`src/rtl/pc_sequencer_pkg.sv`:
```
// Shared types and constants for the program-counter sequencer.
// Imported by pc_sequencer and its redirect latch.
package pc_sequencer_pkg;

    localparam int PC_W = 32;

    localparam logic [PC_W-1:0] RESET_VECTOR_DEF = 32'h0000_0000;
    localparam logic [PC_W-1:0] TRAP_VECTOR_DEF  = 32'h0000_0100;

    typedef enum logic [1:0] {
        ST_INIT  = 2'd0,
        ST_FETCH = 2'd1,
        ST_HALT  = 2'd2
    } state_t;

endpackage

```
`src/rtl/pc_sequencer_redirect_latch.sv`:
```
// Holds trap/branch/halt requests that arrive while a fetch is stalled.
// The newest branch target overwrites any older latched one.
module redirect_latch
    import pc_sequencer_pkg::*;
#(
    parameter int WIDTH = PC_W
) (
    input  logic             cl,
    input  logic             clear,
    input  logic             capture,
    input  logic             flush,
    input  logic             trap,
    input  logic             branch_valid,
    input  logic [WIDTH-1:0] branch_target,
    input  logic             halt,
    output logic             trap_p,
    output logic             branch_p,
    output logic             halt_p,
    output logic [WIDTH-1:0] target_p
);

    always_ff @(posedge cl or negedge clear) begin
        if (!clear) begin
            trap_p   <= 1'b0;
            branch_p <= 1'b0;
            halt_p   <= 1'b0;
            target_p <= '0;
        end else if (flush) begin
            trap_p   <= 1'b0;
            branch_p <= 1'b0;
            halt_p   <= 1'b0;
        end else if (capture) begin
            trap_p   <= trap_p | trap;
            branch_p <= branch_p | branch_valid;
            halt_p   <= halt_p | halt;
            if (branch_valid) begin
                target_p <= branch_target;
            end
        end
    end

endmodule

```
`src/rtl/pc_sequencer.sv`:
```
// Drives the external PC counter's clear/load strobes and runs the
// instruction-fetch handshake, folding in branch, trap and halt requests.
module pc_sequencer
    import pc_sequencer_pkg::*;
#(
    parameter int               WIDTH        = PC_W,
    parameter logic [WIDTH-1:0] RESET_VECTOR = WIDTH'(RESET_VECTOR_DEF),
    parameter logic [WIDTH-1:0] TRAP_VECTOR  = WIDTH'(TRAP_VECTOR_DEF)
) (
    input  logic             cl,
    input  logic             clear,
    input  logic [WIDTH-1:0] pc_y,
    output logic             pc_clear_n,
    output logic             pc_load_n,
    output logic [WIDTH-1:0] pc_x,
    output logic             mem_req,
    input  logic             mem_ready,
    output logic [WIDTH-1:0] fetch_addr,
    input  logic             branch_valid,
    input  logic [WIDTH-1:0] branch_target,
    input  logic             trap,
    input  logic             halt,
    input  logic             resume,
    output logic [WIDTH-1:0] epc,
    output logic             halted
);

    state_t           state;
    state_t           state_nxt;
    logic             capture;
    logic             flush;
    logic             epc_we;
    logic             trap_p;
    logic             branch_p;
    logic             halt_p;
    logic [WIDTH-1:0] target_p;
    logic             eff_trap;
    logic             eff_branch;
    logic             eff_halt;
    logic [WIDTH-1:0] eff_target;

    redirect_latch #(
        .WIDTH(WIDTH)
    ) u_latch (
        .cl           (cl),
        .clear        (clear),
        .capture      (capture),
        .flush        (flush),
        .trap         (trap),
        .branch_valid (branch_valid),
        .branch_target(branch_target),
        .halt         (halt),
        .trap_p       (trap_p),
        .branch_p     (branch_p),
        .halt_p       (halt_p),
        .target_p     (target_p)
    );

    assign fetch_addr = pc_y;
    assign eff_trap   = trap | trap_p;
    assign eff_branch = branch_valid | branch_p;
    assign eff_halt   = halt | halt_p;
    assign eff_target = branch_valid ? branch_target : target_p;

    always_ff @(posedge cl or negedge clear) begin
        if (!clear) begin
            state <= ST_INIT;
            epc   <= '0;
        end else begin
            state <= state_nxt;
            if (epc_we) begin
                epc <= pc_y;
            end
        end
    end

    // The counter increments unless loaded, so holding means reloading pc_y.
    always_comb begin
        state_nxt  = state;
        pc_clear_n = 1'b1;
        pc_load_n  = 1'b1;
        pc_x       = pc_y;
        mem_req    = 1'b0;
        halted     = 1'b0;
        capture    = 1'b0;
        flush      = 1'b0;
        epc_we     = 1'b0;
        unique case (state)
            ST_INIT: begin
                pc_load_n = 1'b0;
                pc_x      = RESET_VECTOR;
                state_nxt = ST_FETCH;
            end
            ST_FETCH: begin
                mem_req = 1'b1;
                if (!mem_ready) begin
                    pc_load_n = 1'b0;
                    capture   = 1'b1;
                end else begin
                    flush     = 1'b1;
                    state_nxt = eff_halt ? ST_HALT : ST_FETCH;
                    if (eff_trap) begin
                        pc_load_n = 1'b0;
                        pc_x      = TRAP_VECTOR;
                        epc_we    = 1'b1;
                    end else if (eff_branch) begin
                        pc_load_n = 1'b0;
                        pc_x      = eff_target;
                    end
                end
            end
            ST_HALT: begin
                halted    = 1'b1;
                pc_load_n = 1'b0;
                if (trap) begin
                    pc_x      = TRAP_VECTOR;
                    epc_we    = 1'b1;
                    state_nxt = ST_FETCH;
                end else if (branch_valid) begin
                    pc_x = branch_target;
                end else if (resume) begin
                    state_nxt = ST_FETCH;
                end
            end
            default: begin
                state_nxt = ST_INIT;
            end
        endcase
        if (!clear) begin
            pc_clear_n = 1'b0;
            pc_load_n  = 1'b1;
            pc_x       = '0;
            mem_req    = 1'b0;
            halted     = 1'b0;
        end
    end

endmodule

```
`config.mk`:
```
export PLATFORM = ihp-sg13g2
export DESIGN_NAME = pc_sequencer
export DESIGN_NICKNAME = d
export VERILOG_FILES = /design/src/rtl/pc_sequencer_pkg.sv /design/src/rtl/pc_sequencer_redirect_latch.sv /design/src/rtl/pc_sequencer.sv
export SDC_FILE = /design/constraint.sdc
export NUM_CORES = 1
export LEC_CHECK = 0
export BUFFER_PORTS_ARGS = -buffer_cell sg13g2_buf_4
export CORE_MARGIN = 24
export CORE_UTILIZATION = 25
export DETAILED_ROUTE_END_ITERATION = 8
export SLEW_MARGIN = 20
export SYNTH_ARGS = -nofsm -noshare
export SYNTH_HDL_FRONTEND = slang
export SYNTH_SLANG_ARGS = --single-unit
```
`constraint.sdc`:
```
create_clock -name cl -period 1.2 [get_ports cl]
set_input_delay 0 -clock cl [delete_from_list [all_inputs] [get_ports cl]]
set_output_delay 0 -clock cl [all_outputs]
set_load 0.1 [all_outputs]
```
`ihp-sg13g2_excerpts/config.mk`:
```
# From ihp-sg13g2/config.mk (excerpt)
# The design's config.mk overrides what is set with ?=.
export DONT_USE_CELLS += \
sg13g2_lgcp_1 \
sg13g2_sighold \
sg13g2_slgcp_1 \
sg13g2_dfrbp_2
export MIN_ROUTING_LAYER    ?= Metal2
export MAX_ROUTING_LAYER    ?= Metal5
```
`ihp-sg13g2_excerpts/tech.lef`:
```
# From ihp-sg13g2/lef/sg13g2_tech.lef (excerpt)
LAYER Metal2
  TYPE ROUTING ;
  DIRECTION VERTICAL ;
  PITCH 0.48 ;
  WIDTH 0.20 ;
END Metal2
LAYER Metal3
  TYPE ROUTING ;
  DIRECTION HORIZONTAL ;
  PITCH 0.42 ;
  WIDTH 0.20 ;
END Metal3
LAYER Metal4
  TYPE ROUTING ;
  DIRECTION VERTICAL ;
  PITCH 0.48 ;
  WIDTH 0.20 ;
END Metal4
LAYER Metal5
  TYPE ROUTING ;
  DIRECTION HORIZONTAL ;
  PITCH 0.42 ;
  WIDTH 0.20 ;
END Metal5
# From ihp-sg13g2/lef/sg13g2_stdcell.lef (excerpt)
SITE CoreSite
  CLASS CORE ;
  SIZE 0.48 BY 3.78 ;
END CoreSite
```
`ihp-sg13g2_excerpts/setRC.tcl`:
```
# From ihp-sg13g2/setRC.tcl (excerpt)
# kohm/um and pF/um, for estimates until the routed wires are extracted.
set_layer_rc -layer Metal2 -resistance 2.53519E-03 -capacitance 1.69121E-04
set_layer_rc -layer Metal3 -resistance 1.54329E-03 -capacitance 1.82832E-04
set_layer_rc -layer Metal4 -resistance 6.31424E-04 -capacitance 1.66454E-04
set_layer_rc -layer Metal5 -resistance 6.84051E-04 -capacitance 8.57431E-05
set_wire_rc -signal -resistance 2.07259E-03 -capacitance 1.73072E-04
set_wire_rc -clock -resistance 2.48603E-03 -capacitance 1.44812E-04
```
`ihp-sg13g2_excerpts/cells.lib`:
```
/* Parts of the Liberty data used for synthesis and timing (excerpt, values as in the source). It
   holds, for a selection of cell families, the type with the most instances after synthesis of the
   first run. Some cells of the worst setup path after synthesis of the first run are included. Some
   of that path's arcs have their delay table, in full. The other tables are samples, cut to their
   first index points. Other cells, attributes and tables are omitted. */
/* ihp-sg13g2/lib/sg13g2_stdcell_typ_1p20V_25C.lib */
library (sg13g2_stdcell_typ_1p20V_25C) {
  delay_model : table_lookup;
  capacitive_load_unit (1,pf);
  leakage_power_unit : "1pW";
  time_unit : "1ns";
  voltage_unit : "1V";
  input_threshold_pct_fall : 50;
  input_threshold_pct_rise : 50;
  nom_temperature : 25;
  nom_voltage : 1.2;
  output_threshold_pct_fall : 50;
  output_threshold_pct_rise : 50;
  slew_lower_threshold_pct_fall : 20;
  slew_lower_threshold_pct_rise : 20;
  slew_upper_threshold_pct_fall : 80;
  slew_upper_threshold_pct_rise : 80;
  operating_conditions (sg13g2_stdcell_typ_1p20V_25C) {
    process : 1;
    temperature : 25;
    voltage : 1.2;
  }
  lu_table_template (TIMING_DELAY_7x7ds1) {
    variable_1 : input_net_transition;
    variable_2 : total_output_net_capacitance;
  }
  power_lut_template (passive_POWER_7x1ds1) {
    variable_1 : input_transition_time;
  }
  cell (sg13g2_buf_1) {
    area : 7.2576;
    cell_leakage_power : 110.317;
    pin (X) {
      direction : "output";
      function : "A";
    }
    pin (A) {
      direction : "input";
      capacitance : 0.00226339;
      rise_capacitance : 0.00229273;
      fall_capacitance : 0.00223405;
    }
  }
  cell (sg13g2_buf_8) {
    area : 23.5872;
    pin (X) {
      direction : "output";
      function : "A";
      timing () {
        related_pin : "A";
        timing_sense : positive_unate;
        timing_type : combinational;
        cell_rise (TIMING_DELAY_7x7ds1) {
          index_1 ("0.0186, 0.0966, 0.174, 0.3294, 0.6408, 1.263, 2.5074");
          index_2 ("0.001, 0.1872, 0.312, 0.5184, 0.864, 1.44, 2.4");
          values ( \
            "0.0558704, 0.128711, 0.172578, 0.244419, 0.365035, 0.565099, 0.898737", \
            "0.0936785, 0.167695, 0.211413, 0.283443, 0.403843, 0.604508, 0.938082", \
            "0.118276, 0.194256, 0.23788, 0.309986, 0.430223, 0.630608, 0.964049", \
            "0.153844, 0.234287, 0.277558, 0.348997, 0.468887, 0.668695, 1.00243", \
            "0.202884, 0.292883, 0.335451, 0.406911, 0.526009, 0.725633, 1.05896", \
            "0.269509, 0.377137, 0.419155, 0.489546, 0.608051, 0.806617, 1.13888", \
            "0.359444, 0.487487, 0.536873, 0.606497, 0.725066, 0.923544, 1.25452" \
          );
        }
      }
    }
    pin (A) {
      direction : "input";
      capacitance : 0.00856578;
      rise_capacitance : 0.00870885;
      fall_capacitance : 0.00842272;
    }
  }
  cell (sg13g2_dfrbpq_1) {
    area : 48.9888;
    cell_leakage_power : 510.516;
    pin (Q) {
      direction : "output";
      function : "IQ";
    }
    pin (CLK) {
      direction : "input";
      capacitance : 0.00276968;
      rise_capacitance : 0.00296935;
      fall_capacitance : 0.00253673;
      internal_power () {
        rise_power (passive_POWER_7x1ds1) {
          index_1 ("0.0186, 0.0966, 0.174");
          values ( \
            "0.0110468, 0.0106605, 0.0106869" \
          );
        }
      }
    }
    pin (D) {
      direction : "input";
      capacitance : 0.00141962;
      rise_capacitance : 0.00140953;
      fall_capacitance : 0.00142972;
    }
    pin (RESET_B) {
      direction : "input";
      capacitance : 0.00508666;
      rise_capacitance : 0.00509659;
      fall_capacitance : 0.00507838;
    }
    ff (IQ,IQN) {
      clear : "RESET_B'";
      clocked_on : "CLK";
      next_state : "D";
    }
  }
  cell (sg13g2_o21ai_1) {
    area : 9.072;
    cell_leakage_power : 126.64;
    pin (Y) {
      direction : "output";
      function : "!((A1+A2)*B1)";
      timing () {
        related_pin : "A1";
        timing_sense : negative_unate;
        timing_type : combinational;
        cell_fall (TIMING_DELAY_7x7ds1) {
          index_1 ("0.0186, 0.0966, 0.174, 0.3294, 0.6408, 1.263, 2.5074");
          index_2 ("0.001, 0.0234, 0.039, 0.0648, 0.108, 0.18, 0.3");
          values ( \
            "0.0463427, 0.141384, 0.206096, 0.312835, 0.491527, 0.788969, 1.28459", \
            "0.0732122, 0.176555, 0.241735, 0.348663, 0.527427, 0.824863, 1.32033", \
            "0.089886, 0.206298, 0.274053, 0.382101, 0.560917, 0.858647, 1.35448", \
            "0.11147, 0.254549, 0.329951, 0.444608, 0.626838, 0.925009, 1.42063", \
            "0.137592, 0.328458, 0.419869, 0.550991, 0.749079, 1.05726, 1.55546", \
            "0.166737, 0.433131, 0.552685, 0.716619, 0.949946, 1.29328, 1.81636", \
            "0.199399, 0.565233, 0.732938, 0.954609, 1.25187, 1.66783, 2.264" \
          );
        }
      }
    }
    pin (A1) {
      direction : "input";
      capacitance : 0.00337155;
      rise_capacitance : 0.00346418;
      fall_capacitance : 0.00327892;
    }
    pin (A2) {
      direction : "input";
      capacitance : 0.0033406;
      rise_capacitance : 0.00352754;
      fall_capacitance : 0.00315366;
    }
    pin (B1) {
      direction : "input";
      capacitance : 0.00320963;
      rise_capacitance : 0.00329962;
      fall_capacitance : 0.00311964;
    }
  }
  cell (sg13g2_or4_1) {
    area : 14.5152;
    pin (X) {
      direction : "output";
      function : "(A+B+C+D)";
      timing () {
        related_pin : "B";
        timing_sense : positive_unate;
        timing_type : combinational;
        cell_fall (TIMING_DELAY_7x7ds1) {
          index_1 ("0.0186, 0.0966, 0.174, 0.3294, 0.6408, 1.263, 2.5074");
          index_2 ("0.001, 0.0234, 0.039, 0.0648, 0.108, 0.18, 0.3");
          values ( \
            "0.181325, 0.268258, 0.309495, 0.371542, 0.469797, 0.630878, 0.897487", \
            "0.207851, 0.294941, 0.336359, 0.39829, 0.496781, 0.65741, 0.924235", \
            "0.227657, 0.315357, 0.35701, 0.419156, 0.517663, 0.678368, 0.945088", \
            "0.258387, 0.349032, 0.391333, 0.45422, 0.553224, 0.714335, 0.981001", \
            "0.302247, 0.398725, 0.442148, 0.507058, 0.606433, 0.768389, 1.03559", \
            "0.357029, 0.466293, 0.512459, 0.57855, 0.680087, 0.842298, 1.10993", \
            "0.432133, 0.563084, 0.615348, 0.686853, 0.790873, 0.955316, 1.22272" \
          );
        }
      }
    }
    pin (A) {
      direction : "input";
      capacitance : 0.00258785;
      rise_capacitance : 0.00260102;
      fall_capacitance : 0.00257468;
    }
    pin (B) {
      direction : "input";
      capacitance : 0.00249715;
      rise_capacitance : 0.00253225;
      fall_capacitance : 0.00246206;
    }
    pin (C) {
      direction : "input";
      capacitance : 0.00246439;
      rise_capacitance : 0.00251537;
      fall_capacitance : 0.00241342;
    }
    pin (D) {
      direction : "input";
      capacitance : 0.00238229;
      rise_capacitance : 0.00248657;
      fall_capacitance : 0.00227801;
    }
  }
}
```
## After elaboration in Yosys (flattened, before gate mapping)

Cells that the tools add are included.

| word-level totals | value |
|---|---|
| bits in latches | 0 |
| input port bits | 71 |
| memory bits (read-only) | 0 |
| output and inout bits | 100 |
| logic and storage cells | 58 |
| register bits after elaboration | 69 |
| RAM bits | 0 |
| memories | 0 |

| cells by class | value |
|---|---|
| div/mod/pow operators | 0 |
| bitwise gates (word level) | 4 |
| mux-type cells | 38 |
| shift operators | 0 |
| $mul | 0 |
| add/subtract/negate cells | 0 |
| eq/ne operators | 5 |
| $lt $le $gt $ge | 0 |
| reduce and logical (&&, ||, !) cells | 5 |

Operators by type and width:

| operator | count |
|---|---|
| 2-to-1 mux 32 bit | 7 |
| one-hot mux 32 bit (3 select lines) | 1 |
| 2-to-1 mux 1 bit | 22 |
| 2-to-1 mux 2 bit | 5 |
| != test 3 bit, second input constant | 2 |
| one-hot mux 2 bit (3 select lines) | 1 |
| one-hot mux 1 bit (2 select lines) | 2 |
| OR 1 bit | 3 |
| AND reduction 3 bit | 1 |
| equality test 2 x 1 -> 1 bit, second input constant | 1 |
| equality test 2 bit, second input constant | 1 |
| logical NOT 2 bit | 1 |
| != test 2 bit, second input constant | 1 |
| AND reduction 2 bit | 1 |
| nonzero test 2 bit | 1 |
| OR reduction 2 bit | 1 |
| NOT 1 bit | 1 |

## Logic depth before layout (Yosys ltp)

Gate-level depths: netlist of the first run.

| logic depth | value |
|---|---|
| depth in word-level cells | 6 |
| gate-level depth with buffers | 7 |
| depth with buffers taken out | 4 |

## Hierarchy

A second synthesis of the first run with hierarchy kept.

| unflattened totals | value |
|---|---|
| cells, all modules | 337 |
| area total of the unflattened synthesis | 6787.2 µm² |

Modules (own cells, without submodules):

| module | area an instance (µm²) | sequential area each (µm²) | cells an instance | times used |
|---|---|---|---|---|
| pc_sequencer | 4345.0 | 1665.6 | 259 | 1 |
| redirect_latch | 2442.2 | 1714.6 | 78 | 1 |

## Least setup slack after synthesis of the first run

Ideal clock, no wire load.

| timing path | value |
|---|---|
| path type | register to output |
| start point | reg state[1] |
| end point | out pc_x[10] |
| buffers on the path | 1 |
| arrival | 1.494 ns |
| required time | 1.200 ns |
| stages on the path, launching flop included | 6 |
| slack | -0.294 ns |
| path through | dfrbpq_1 -> or4_1 -> nor3_2 -> buf_8 -> o21ai_1 -> a21oi_1 |

| between the ends | value |
|---|---|
| word-level cells in the longest chain between the ends | 3 |
| elaborated cells on any way between the ends | 5 |
| classes of those cells | eq/ne (2); mux (2); reduce/logical (1) |

Ends and longest elaborated chain:

| what | RTL line | RTL |
|---|---|---|
| start, declared | pc_sequencer.sv:28 | `state_t state;` |
| start signal, assigned | pc_sequencer.sv:70 | `state <= state_nxt;` |
| equality test 2 bit (tied with other cells) | pc_sequencer.sv:88 | `unique case (state)` |
| one-hot mux 32 bit (3 select lines) (*) | pc_sequencer.sv:88 |  |
| 2-to-1 mux 32 bit (*) | pc_sequencer.sv:129 | `if (!clear) begin` |
| end, declared | pc_sequencer.sv:15 | `output logic [WIDTH-1:0] pc_x,` |

Every way passes the cells marked *; elsewhere a longest branch is shown, timed or not.

## Worst setup path in the final report of the first run

| timing path | value |
|---|---|
| start point | reg state[0] |
| end point | out pc_x[2] |

The elaborated chain is that of the path after synthesis.

## The excerpt's cells in the synthesized netlist of the first run

Cells by type:

| library cell | count | area of all instances (µm²) |
|---|---|---|
| dfrbpq_1 | 69 | 3380.2 |
| o21ai_1 | 64 | 580.6 |
| buf_1 | 53 | 384.7 |
| buf_8 | 7 | 165.1 |
| or4_1 | 1 | 14.5 |
| types not in the excerpt (17) | 236 | 2395.5 |
| total | 430 | 6920.7 |

## Cell delays on the worst setup path before layout of the first run

Ideal clock, no wire load.

| start of the path | value |
|---|---|
| path type | register to output |
| launch clock arrival | 0.0000 ns |

Arcs:

| library cell | pins | transitions | input slew (ns) | output load (pF) | cell delay (ns) | arrival at the output (ns) |
|---|---|---|---|---|---|---|
| dfrbpq_1 | CLK -> Q | rise -> fall | 0.0000 | 0.0250 | 0.2036 | 0.2036 |
| or4_1 | B -> X | fall -> fall | 0.0833 | 0.0108 | 0.2414 | 0.4450 |
| nor3_2 | C -> Y | fall -> rise | 0.0670 | 0.0330 | 0.2084 | 0.6534 |
| buf_8 | A -> X | rise -> rise | 0.2420 | 0.0346 | 0.1479 | 0.8013 |
| o21ai_1 | A1 -> Y | rise -> fall | 0.0405 | 0.0030 | 0.0628 | 0.8641 |
| a21oi_1 | A1 -> Y | fall -> rise | 0.0405 | 0.1000 | 0.6297 | 1.4938 |

| at the end point | value |
|---|---|
| arrival | 1.4938 ns |
| required time | 1.2000 ns |
| slack | -0.2938 ns |

==> metrics, run 1 <==
clock root buffer=buf_8; # IOs=171; max-slew violations=0; antenna violations before repair=0; max_cap viols=0; worst vdd ir=11.1 mV; CP Max Fanout=8; Crit. End Element=primary output; Cell Pwr Density=1220 nW/um^2; slew margin rel.=89.6%; Filler cells=1558; clock-pin slew of the registers on the worst-case setup and hold paths=0.03 ns; CP Launch Type=flip-flop; area grow syn2layout=76.4%; number of diodes=0; RD Place Congestion=0.549; antenna viol nets, final=0; crit path kind=flip-flop to primary output; status=complete, but fails checks; min Tclk post-route=1.44 ns; largest net degree at the start of global routing=17; vias post-DR=4244; Flop pwr share=34.2%; Final Non-Filler Cells=714; multi-input logic area=2900 sq um; clock share of power=19.7%; crit path DAT=1.44 ns; Worst-Margin Slew=0.260 ns; Worst-Skew Late Latency=0.30 ns; port bufs=170; placed instance count=595; Clock Tree Buf Depth=2; count of final setup violators=33; crit share post-route=120%; initial DRC count=222; leakage power=1070 nW; GRT overflow=0; RSZ-0062 raised after global routing=yes; Die W=214 um; DIE AREA=46000 sq um; share of cells above drive strength 1=36.8%; CTS HTree Levels=4; die height=214 um; Unique masters post-synth=22; Avg WL per Cell=33.0 um; warnings from Yosys=1; Fmax=697 MHz; Post-Syn Nets=501; violated checks=fanout limit, setup timing; tap cells=0; hold violation count in the final report=0; Sink Count=69; gr usage total=6.77%; # DRC=0; CTS tree=built; cts bufs inserted=17; global-route wire length before repair=34000 um; Storage cell area=3390 sq um; Cells after Synth=430; Seq/Total Area, Yosys=48.8%; vias in the first global route=4324; final core utilization=45.2%; mapped cell area=6920 sq um; final worst slack=-0.235 ns; Starting Density=25.6%; Seq cells post-synth=69; final WL=23600 um; Max Clock Skew=0.00418 ns; num rows=43; Synth Flop Type=dfrbpq_1; combinational share of power=46.1%; DR vias/cell=5.94; worst min-delay path class=input pin to flip-flop; DP Wirelength=17700 um; syn_area_per_cell=16.1 sq um; Power Internal=9.21 mW; critical path data required time=1.20 ns; Sw Share=38.1%; fin nets=772; max-fanout violation count=1; TritonRoute pass-1 iters=4; sw power=5.67 mW; core box area=27000 sq um
-- layout make-up --
class	instances	area share (%)
clock buffer	21	6.37
inverter	34	1.52
sequential	69	27.7
multi-input combinational	259	23.7
timing repair buffer	320	40.2
clock inverter	11	0.490
-- path summary, 6_finish.rpt --
kind	depth (start not counted)	slack (ns)	from	endpoint
worst max-delay path	7	-0.24	state[0]$_DFFE_PN0P_	pc_x[2]
worst min-delay path	4	0.03	mem_ready	state[1]$_DFFE_PN0P_
worst max register to register	8	0.05	state[0]$_DFFE_PN0P_	u_latch.branch_p$_DFFE_PN0P_
worst min register to register	2	0.29	u_latch.halt_p$_DFFE_PN0P_	u_latch.halt_p$_DFFE_PN0P_
max in group asynchronous	3	0.73	clear	epc[23]$_DFFE_PN0P_
min in group asynchronous	2	0.09	clear	state[0]$_DFFE_PN0P_
-- registers in the layout (all words and copies together) (netlist names) --
| register | cells |
|---|---|
| epc | 32 |
| u_latch.target_p | 32 |
| state | 2 |
| u_latch.branch_p | 1 |
| u_latch.halt_p | 1 |
| u_latch.trap_p | 1 |
-- power by group through the flow --
stage | sequential (mW) | combinational (mW) | clock, mW
floorplan | 6.81 | 2.57 | 0
global placement | 5.07 | 6.00 | 0
detailed placement | 5.09 | 6.08 | 0
CTS | 5.08 | 6.62 | 2.99
global route | 5.17 | 7.17 | 3.09
finish | 5.09 | 6.86 | 2.93
-- metal layers --
metal / track usage (%) / share of wire (%) / wire length, um / vias up
Metal1: - / - / - / 2074
Metal2: 17.8 / 56 / 13200 / 2035
Metal3: 10.0 / 41 / 9600 / 135
Metal4: 0.203 / 3.4 / 803 / 0
Metal5: 0 / 0 / 0 / -
-- timing repair --
item | 4_1_cts | 5_1_grt
gates resized for setup | 52 | 29
hold endpoints to repair | 68 | 0
setup buffers | 7 | 11
hold buffers | 71 | 0
endpoints found under the setup margin | 48 | 62
pin swaps | 35 | 41
-- cells in the mapped netlist (3+ instances only) --
master    instances  area share [%]
and2_1            6            0.79
nor2b_1           5            0.66
buf_2             5            0.66
nor3_1           29             3.8
buf_1            53             5.6
nand2_1          31             3.3
o21ai_1          64             8.4
dfrbpq_1         69              49
inv_1            34             2.7
buf_4             3            0.63
a21oi_1          37             4.9
buf_8             7             2.4
a22oi_1          34             5.3
mux2_1           37             9.7
nor2_1            4            0.42
or2_1             3            0.39
-- through the flow --
stage / worst slack, ns / total power, mW / TNS, ns / hold WS [ns] / instance area, sq um
finish: -0.235 / 14.9 / -6.41 / 0.0310 / 12200
global route: -0.321 / 15.4 / -9.47 / 0.0421 / 12200
detailed placement: -0.0710 / 11.2 / -1.10 / 0.195 / 9480
global placement: -0.0249 / 11.1 / -0.250 / 0.189 / 9480
CTS: -0.247 / 14.7 / -7.20 / 0.0143 / 12000
floorplan: -0.00249 / 9.37 / -0.0225 / 0.0970 / 7100
-- critical path, cell delays in order, from the launching register on --
cell      delay, ns
dfrbpq_2       0.22
buf_2          0.10
nor2b_2        0.11
a21o_2         0.17
buf_2          0.15
a22oi_1        0.12
a21oi_2        0.12
buf_8          0.14
-- cells in the final DEF (no fill, tap or decap), drive strengths merged --
cell type / Yosys / layout
a21o: 2 / 2
a21oi: 37 / 37
a22oi: 34 / 34
and2: 6 / 6
buf: 68 / 271
dfrbpq: 69 / 69
dlygate4sd2: 0 / 1
dlygate4sd3: 0 / 69
inv: 34 / 45
mux2: 37 / 37
nand2: 31 / 31
nand2b: 2 / 2
nor2: 4 / 4
nor2b: 6 / 6
nor3: 31 / 31
o21ai: 64 / 64
or2: 3 / 3
or3: 1 / 1
or4: 1 / 1
-- cell families after synthesis --
group | after synthesis | synth area share (%)
flip-flops | 69 | 48.8
multiplexers | 37 | 9.70
AO/OA/AOI/OAI | 137 | 18.9
AND/OR/NAND/NOR | 85 | 10.6
buffers and inverters | 102 | 11.9
Note: power is estimated with default switching activity, not from simulation.
==> run 2, diff against run 1 <==
--- a/config.mk
+++ b/config.mk
@@ -9,6 +9,7 @@
 export CORE_MARGIN = 24
 export CORE_UTILIZATION = 25
 export DETAILED_ROUTE_END_ITERATION = 8
+export HOLD_SLACK_MARGIN = 0.15
 export SLEW_MARGIN = 20
 export SYNTH_ARGS = -nofsm -noshare
 export SYNTH_HDL_FRONTEND = slang
==> metrics, run 2 (synthesis gave the netlist of run 1 again) <==
max-fanout violation count=1 (unchanged); critical path data required time=1.20 ns (about the same); RR Startpoint=state[0]$_DFFE_PN0P_ (unchanged); Worst-Skew Late Latency=0.30 ns (about the same); number of diodes=0 (unchanged); crit path DAT=1.44 ns (about the same); DP Wirelength=17700 um (unchanged); slew margin rel.=89.7% (was 89.6%); Avg WL per Cell=33.2 um (was 33.0 um); CP Launch Type=flip-flop (unchanged); status=complete, but fails checks (unchanged); commonest non-fill, non-tap cell in the layout=buf_4 (unchanged); largest net degree at the start of global routing=17 (unchanged); violated checks=fanout limit, setup timing (unchanged); placed instance count=595 (unchanged); Die W=214 um (unchanged); Storage cell area=3390 sq um (unchanged); die height=214 um (unchanged); DIE AREA=46000 sq um (unchanged); Crit. End Element=primary output (unchanged); clock root buffer=buf_8 (unchanged); TritonRoute pass-1 iters=5 (was 4); leakage power=1070 nW (about the same); # IOs=171 (unchanged); Metal2 WL=13300 um (was 13200 um); crit share post-route=120% (about the same); worst min-delay path class=input pin to asynchronous set/reset pin (was input pin to flip-flop); area grow syn2layout=76.7% (was 76.4%); RD Place Congestion=0.549 (unchanged); Starting Density=25.6% (unchanged); min Tclk post-route=1.44 ns (about the same); count of final setup violators=33 (unchanged); # DRC=0 (unchanged); clock-pin slew of the registers on the worst-case setup and hold paths=0.03 ns (about the same); GRT overflow=0 (unchanged); CTS tree=built (unchanged); Worst-Margin Slew=0.258 ns (was 0.260 ns); Final Non-Filler Cells=715 (was 714); Sink Count=69 (unchanged); Max Clock Skew=0.00429 ns (was 0.00418 ns); DR vias/cell=5.89 (was 5.94); Filler cells=1559 (was 1558); worst vdd ir=11.1 mV (about the same); final WL=23700 um (was 23600 um); port bufs=170 (unchanged); tap cells=0 (unchanged); R2R Setup Slk=0.04 ns (was 0.05 ns); final worst slack=-0.244 ns (was -0.235 ns); cts bufs inserted=17 (unchanged); WL Metal4=699 um (was 803 um); hold violation count in the final report=0 (unchanged); crit path kind=flip-flop to primary output (unchanged); initial DRC count=233 (was 222); num rows=43 (unchanged); Fmax=692 MHz (was 697 MHz); antenna violations before repair=0 (unchanged); RSZ-0062 raised after global routing=yes (unchanged); r2r worst-path depth=8 (unchanged); DR WL Metal3=9750 um (was 9600 um); gr usage total=6.81% (was 6.77%); most frequent cells in the layout=buf_4, dlygate4sd3_1, dfrbpq_1 (unchanged); largest registers=epc x32, u_latch.target_p x32, state x2 (unchanged); multi-input logic area=2900 sq um (unchanged); final core utilization=45.3% (was 45.2%); share of cells above drive strength 1=37.2% (was 36.8%); vias in the first global route=4331 (was 4324); vias post-DR=4212 (was 4244); CTS HTree Levels=4 (unchanged); core box area=27000 sq um (unchanged); max-slew violations=0 (unchanged); reg2reg end=u_latch.branch_p$_DFFE_PN0P_ (unchanged); antenna viol nets, final=0 (unchanged); Cell Pwr Density=1220 nW/um^2 (about the same); fin nets=773 (was 772); max_cap viols=0 (unchanged); global-route wire length before repair=34100 um (was 34000 um); Critical Path Sink=pc_x[2] (unchanged); Worst setup startpoint=state[0]$_DFFE_PN0P_ (unchanged); CP Max Fanout=8 (unchanged); Clock Tree Buf Depth=2 (unchanged)
-- run 2: critical path, cell delays in order (launching register included) --
cell,delay (ns)
dfrbpq_2,0.23
buf_2,0.10
nor2b_2,0.11
a21o_2,0.18
buf_2,0.15
a22oi_1,0.12
a21oi_2,0.12
buf_8,0.14
-- run 2: worst min path at each step --
stage                       from                          endpoint  slack, ns  cells after the start
2_1_floorplan              clear                epc[0]$_DFFE_PN0P_        0.1                      0
3_3_place_gp   branch_target[12]  u_latch.target_p[12]$_DFFE_PN0P_       0.19                      3
3_5_place_dp   branch_target[25]  u_latch.target_p[25]$_DFFE_PN0P_       0.19                      3
4_1_cts                    clear  u_latch.target_p[23]$_DFFE_PN0P_       0.17                      2
5_1_grt                    clear  u_latch.target_p[28]$_DFFE_PN0P_       0.16                      2
6_report                   clear  u_latch.target_p[28]$_DFFE_PN0P_       0.15                      2
-- run 2: what timing repair did --
action,in CTS,in global routing
setup buffers,7,11
hold endpoints to repair,77,0
hold buffers,72,0
pin swaps,35,42
gates resized for setup,52,32
setup endpoints to repair,48,63
-- run 2: through the flow --
stage / setup TNS, ns / power [mW] / hold WS (ns) / cell area [sq um] / setup WS, ns
floorplan: -0.0225 / 9.37 / 0.0970 / 7100 / -0.00249
global placement: -0.250 / 11.1 / 0.189 / 9480 / -0.0249
detailed placement: -1.10 / 11.2 / 0.195 / 9480 / -0.0710
CTS: -7.34 / 14.7 / 0.168 / 12000 / -0.247
global route: -9.46 / 15.4 / 0.159 / 12200 / -0.321
finish: -6.21 / 14.9 / 0.149 / 12200 / -0.244
-- run 2: layout make-up --
type / instances / area share, %
clock inverters: 11 / 0.489
flip-flops and latches: 69 / 27.7
inverters: 34 / 1.53
repair buffers: 321 / 40.2
multi-input cells: 259 / 23.7
clock buffers: 21 / 6.36
-- run 2: per-layer routing --
layer,global-route usage (%),part of all wire [%],up-vias
Metal5,0,0,-
Metal4,0.194,2.9,0
Metal2,17.8,56,2015
Metal1,-,-,2072
Metal3,10.1,41,125
-- run 2: report_power, final --
group          internal, mW  switching, mW  total (mW)
sequential             4.66          0.425        5.08
clock                  2.06          0.875        2.93
combinational          2.49           4.37        6.87
==> run 3, diff against run 2 <==
--- a/config.mk
+++ b/config.mk
@@ -10,6 +10,7 @@
 export CORE_UTILIZATION = 25
 export DETAILED_ROUTE_END_ITERATION = 8
 export HOLD_SLACK_MARGIN = 0.15
+export SKIP_CTS_REPAIR_TIMING = 1
 export SLEW_MARGIN = 20
 export SYNTH_ARGS = -nofsm -noshare
 export SYNTH_HDL_FRONTEND = slang
==> metrics, run 3 (synthesis gave the netlist of run 1 again) <==
status=complete, but fails checks (unchanged); violated checks=fanout limit, setup timing (unchanged); port bufs=170 (unchanged); WHS=0.154 ns (was 0.149 ns); Die W=214 um (unchanged); Metal2 WL=12900 um (was 13300 um); Crit. End Element=primary output (unchanged); global-route wire length before repair=30500 um (was 34100 um); Power Internal=9.15 mW (was 9.21 mW); Worst-Skew Late Latency=0.29 ns (was 0.30 ns); cts bufs inserted=17 (unchanged); Storage cell area=3380 sq um (was 3390 sq um); max_cap viols=0 (unchanged); hold violation count in the final report=0 (unchanged); min Tclk post-route=1.48 ns (was 1.44 ns); antenna viol nets, final=0 (unchanged); most frequent cells in the layout=buf_4, dlygate4sd3_1, dfrbpq_1 (unchanged); TritonRoute pass-1 iters=4 (was 5); RSZ-0062 raised after global routing=yes (unchanged); RD Place Congestion=0.549 (unchanged); Max Clock Skew=0.00410 ns (was 0.00429 ns); multi-input logic area=2900 sq um (about the same); CP Launch Type=flip-flop (unchanged); slew margin rel.=89.7% (about the same); Sw Share=38.2% (was 38.1%); largest net degree at the start of global routing=17 (unchanged); Placement Setup Slack=-0.0710 ns (unchanged); crit share post-route=123% (was 120%); tap cells=0 (unchanged); RR Startpoint=state[1]$_DFFE_PN0P_ (was state[0]$_DFFE_PN0P_); # DRC=0 (unchanged); core box area=27000 sq um (unchanged); # IOs=171 (unchanged); final worst slack=-0.279 ns (was -0.244 ns); Filler cells=1570 (was 1559); DR WL Metal3=9570 um (was 9750 um); Sink Count=69 (unchanged); vias in the first global route=3975 (was 4331); DIE AREA=46000 sq um (unchanged); final WL=23200 um (was 23700 um); combinational share of power=45.8% (was 46.1%); reg2reg end=u_latch.trap_p$_DFFE_PN0P_ (was u_latch.branch_p$_DFFE_PN0P_); vias post-DR=4146 (was 4212); WL Metal4=728 um (was 699 um); initial DRC count=215 (was 233); area grow syn2layout=74.9% (was 76.7%); die height=214 um (unchanged); leakage power=1070 nW (about the same); crit path kind=flip-flop to primary output (unchanged); R2R Setup Slk=0.04 ns (about the same); antenna violations before repair=0 (unchanged); count of final setup violators=33 (unchanged); number of diodes=0 (unchanged); GRT overflow=0 (unchanged); fin nets=768 (was 773); num rows=43 (unchanged); final core utilization=44.8% (was 45.3%); CTS HTree Levels=4 (unchanged); Cell Pwr Density=1220 nW/um^2 (about the same); DP Wirelength=17700 um (unchanged); Fmax=676 MHz (was 692 MHz); max-slew violations=0 (unchanged); CP Max Fanout=8 (unchanged); r2r worst-path depth=6 (was 8); Clock Tree Buf Depth=2 (unchanged); Starting Density=25.6% (unchanged); gr usage total=6.09% (was 6.81%); Avg WL per Cell=32.7 um (was 33.2 um); Worst-Margin Slew=0.258 ns (about the same); clock share of power=19.8% (was 19.7%); clock-pin slew of the registers on the worst-case setup and hold paths=0.03 ns (about the same); share of cells above drive strength 1=36.5% (was 37.2%); worst vdd ir=11.7 mV (was 11.1 mV); max-fanout violation count=1 (unchanged); sw power=5.64 mW (was 5.67 mW); commonest non-fill, non-tap cell in the layout=buf_4 (unchanged); clock root buffer=buf_8 (unchanged); DR vias/cell=5.84 (was 5.89); crit path DAT=1.48 ns (was 1.44 ns); CTS tree=built (unchanged); critical path data required time=1.20 ns (about the same); Flop pwr share=34.4% (was 34.2%); worst min-delay path class=input pin to asynchronous set/reset pin (unchanged); largest registers=epc x32, u_latch.target_p x32, state x2 (unchanged)
[run 3: changes by cell type in the layout (fill, tap and decap cells not counted), moves of 2 or more]
| cell | delta |
|---|---|
| buf_8 | +2 |
| buf_1 | -3 |
| buf_4 | -4 |
| buf_16 | -3 |
| dlygate4sd3_1 | +3 |
[run 3: power groups by stage]
| stage | sequential (mW) | combinational, mW | clock, mW |
|---|---|---|---|
| after global routing | 5.17 | 7.09 | 3.10 |
| after CTS | 5.08 | 6.09 | 2.99 |
| after detailed placement | 5.09 | 6.08 | 0 |
| final | 5.09 | 6.78 | 2.93 |
| after floorplan | 6.81 | 2.57 | 0 |
| after global placement | 5.07 | 6.00 | 0 |
[run 3: area by class of cell]
type | count | share of cell area [%]
Inverter | 34 | 1.53
Sequential cell | 69 | 28.0
Multi-Input combinational cell | 259 | 23.9
Clock inverter | 11 | 0.495
Clock buffer | 21 | 6.43
Timing Repair Buffer | 316 | 39.6
[run 3: how the worst max path moves through the flow]
stage	endpoint	startpoint	slack, ns	cells after the start
6_report	pc_x[16]	state[1]$_DFFE_PN0P_	-0.28	7
5_1_grt	pc_x[28]	state[1]$_DFFE_PN0P_	-0.39	7
4_1_cts	pc_x[12]	state[0]$_DFFE_PN0P_	-0.40	7
3_5_place_dp	pc_x[12]	state[0]$_DFFE_PN0P_	-0.07	7
3_3_place_gp	pc_x[12]	state[0]$_DFFE_PN0P_	-0.02	7
2_1_floorplan	pc_x[12]	state[1]$_DFFE_PN0P_	-0.002	5
[run 3: critical path, stage by stage, from the launching register on]
cell and delay (ns):
dfrbpq_2 0.21, or4_1 0.23, nor3_2 0.19, buf_8 0.14, buf_8 0.08, o21ai_1 0.08
a21oi_2 0.10, buf_8 0.14
[run 3: metrics by stage]
| step | TNS, ns | power [mW] | cells | area [sq um] |
|---|---|---|---|---|
| finish | -7.65 | 14.8 | 710 | 12100 |
| global route | -11.18 | 15.4 | 710 | 12100 |
| CTS | -11.62 | 14.2 | 627 | 10300 |
| detailed placement | -1.10 | 11.2 | 595 | 9480 |
| global placement | -0.250 | 11.1 | 595 | 9480 |
| floorplan | -0.0225 | 9.37 | 430 | 7100 |
[run 3: routing by layer]
metal,vias to the layer above,track usage [%],share of wire [%]
Metal1,2063,-,-
Metal2,1960,15.3,56
Metal3,123,9.63,41
Metal4,0,0.0484,3.1
Metal5,-,0,0
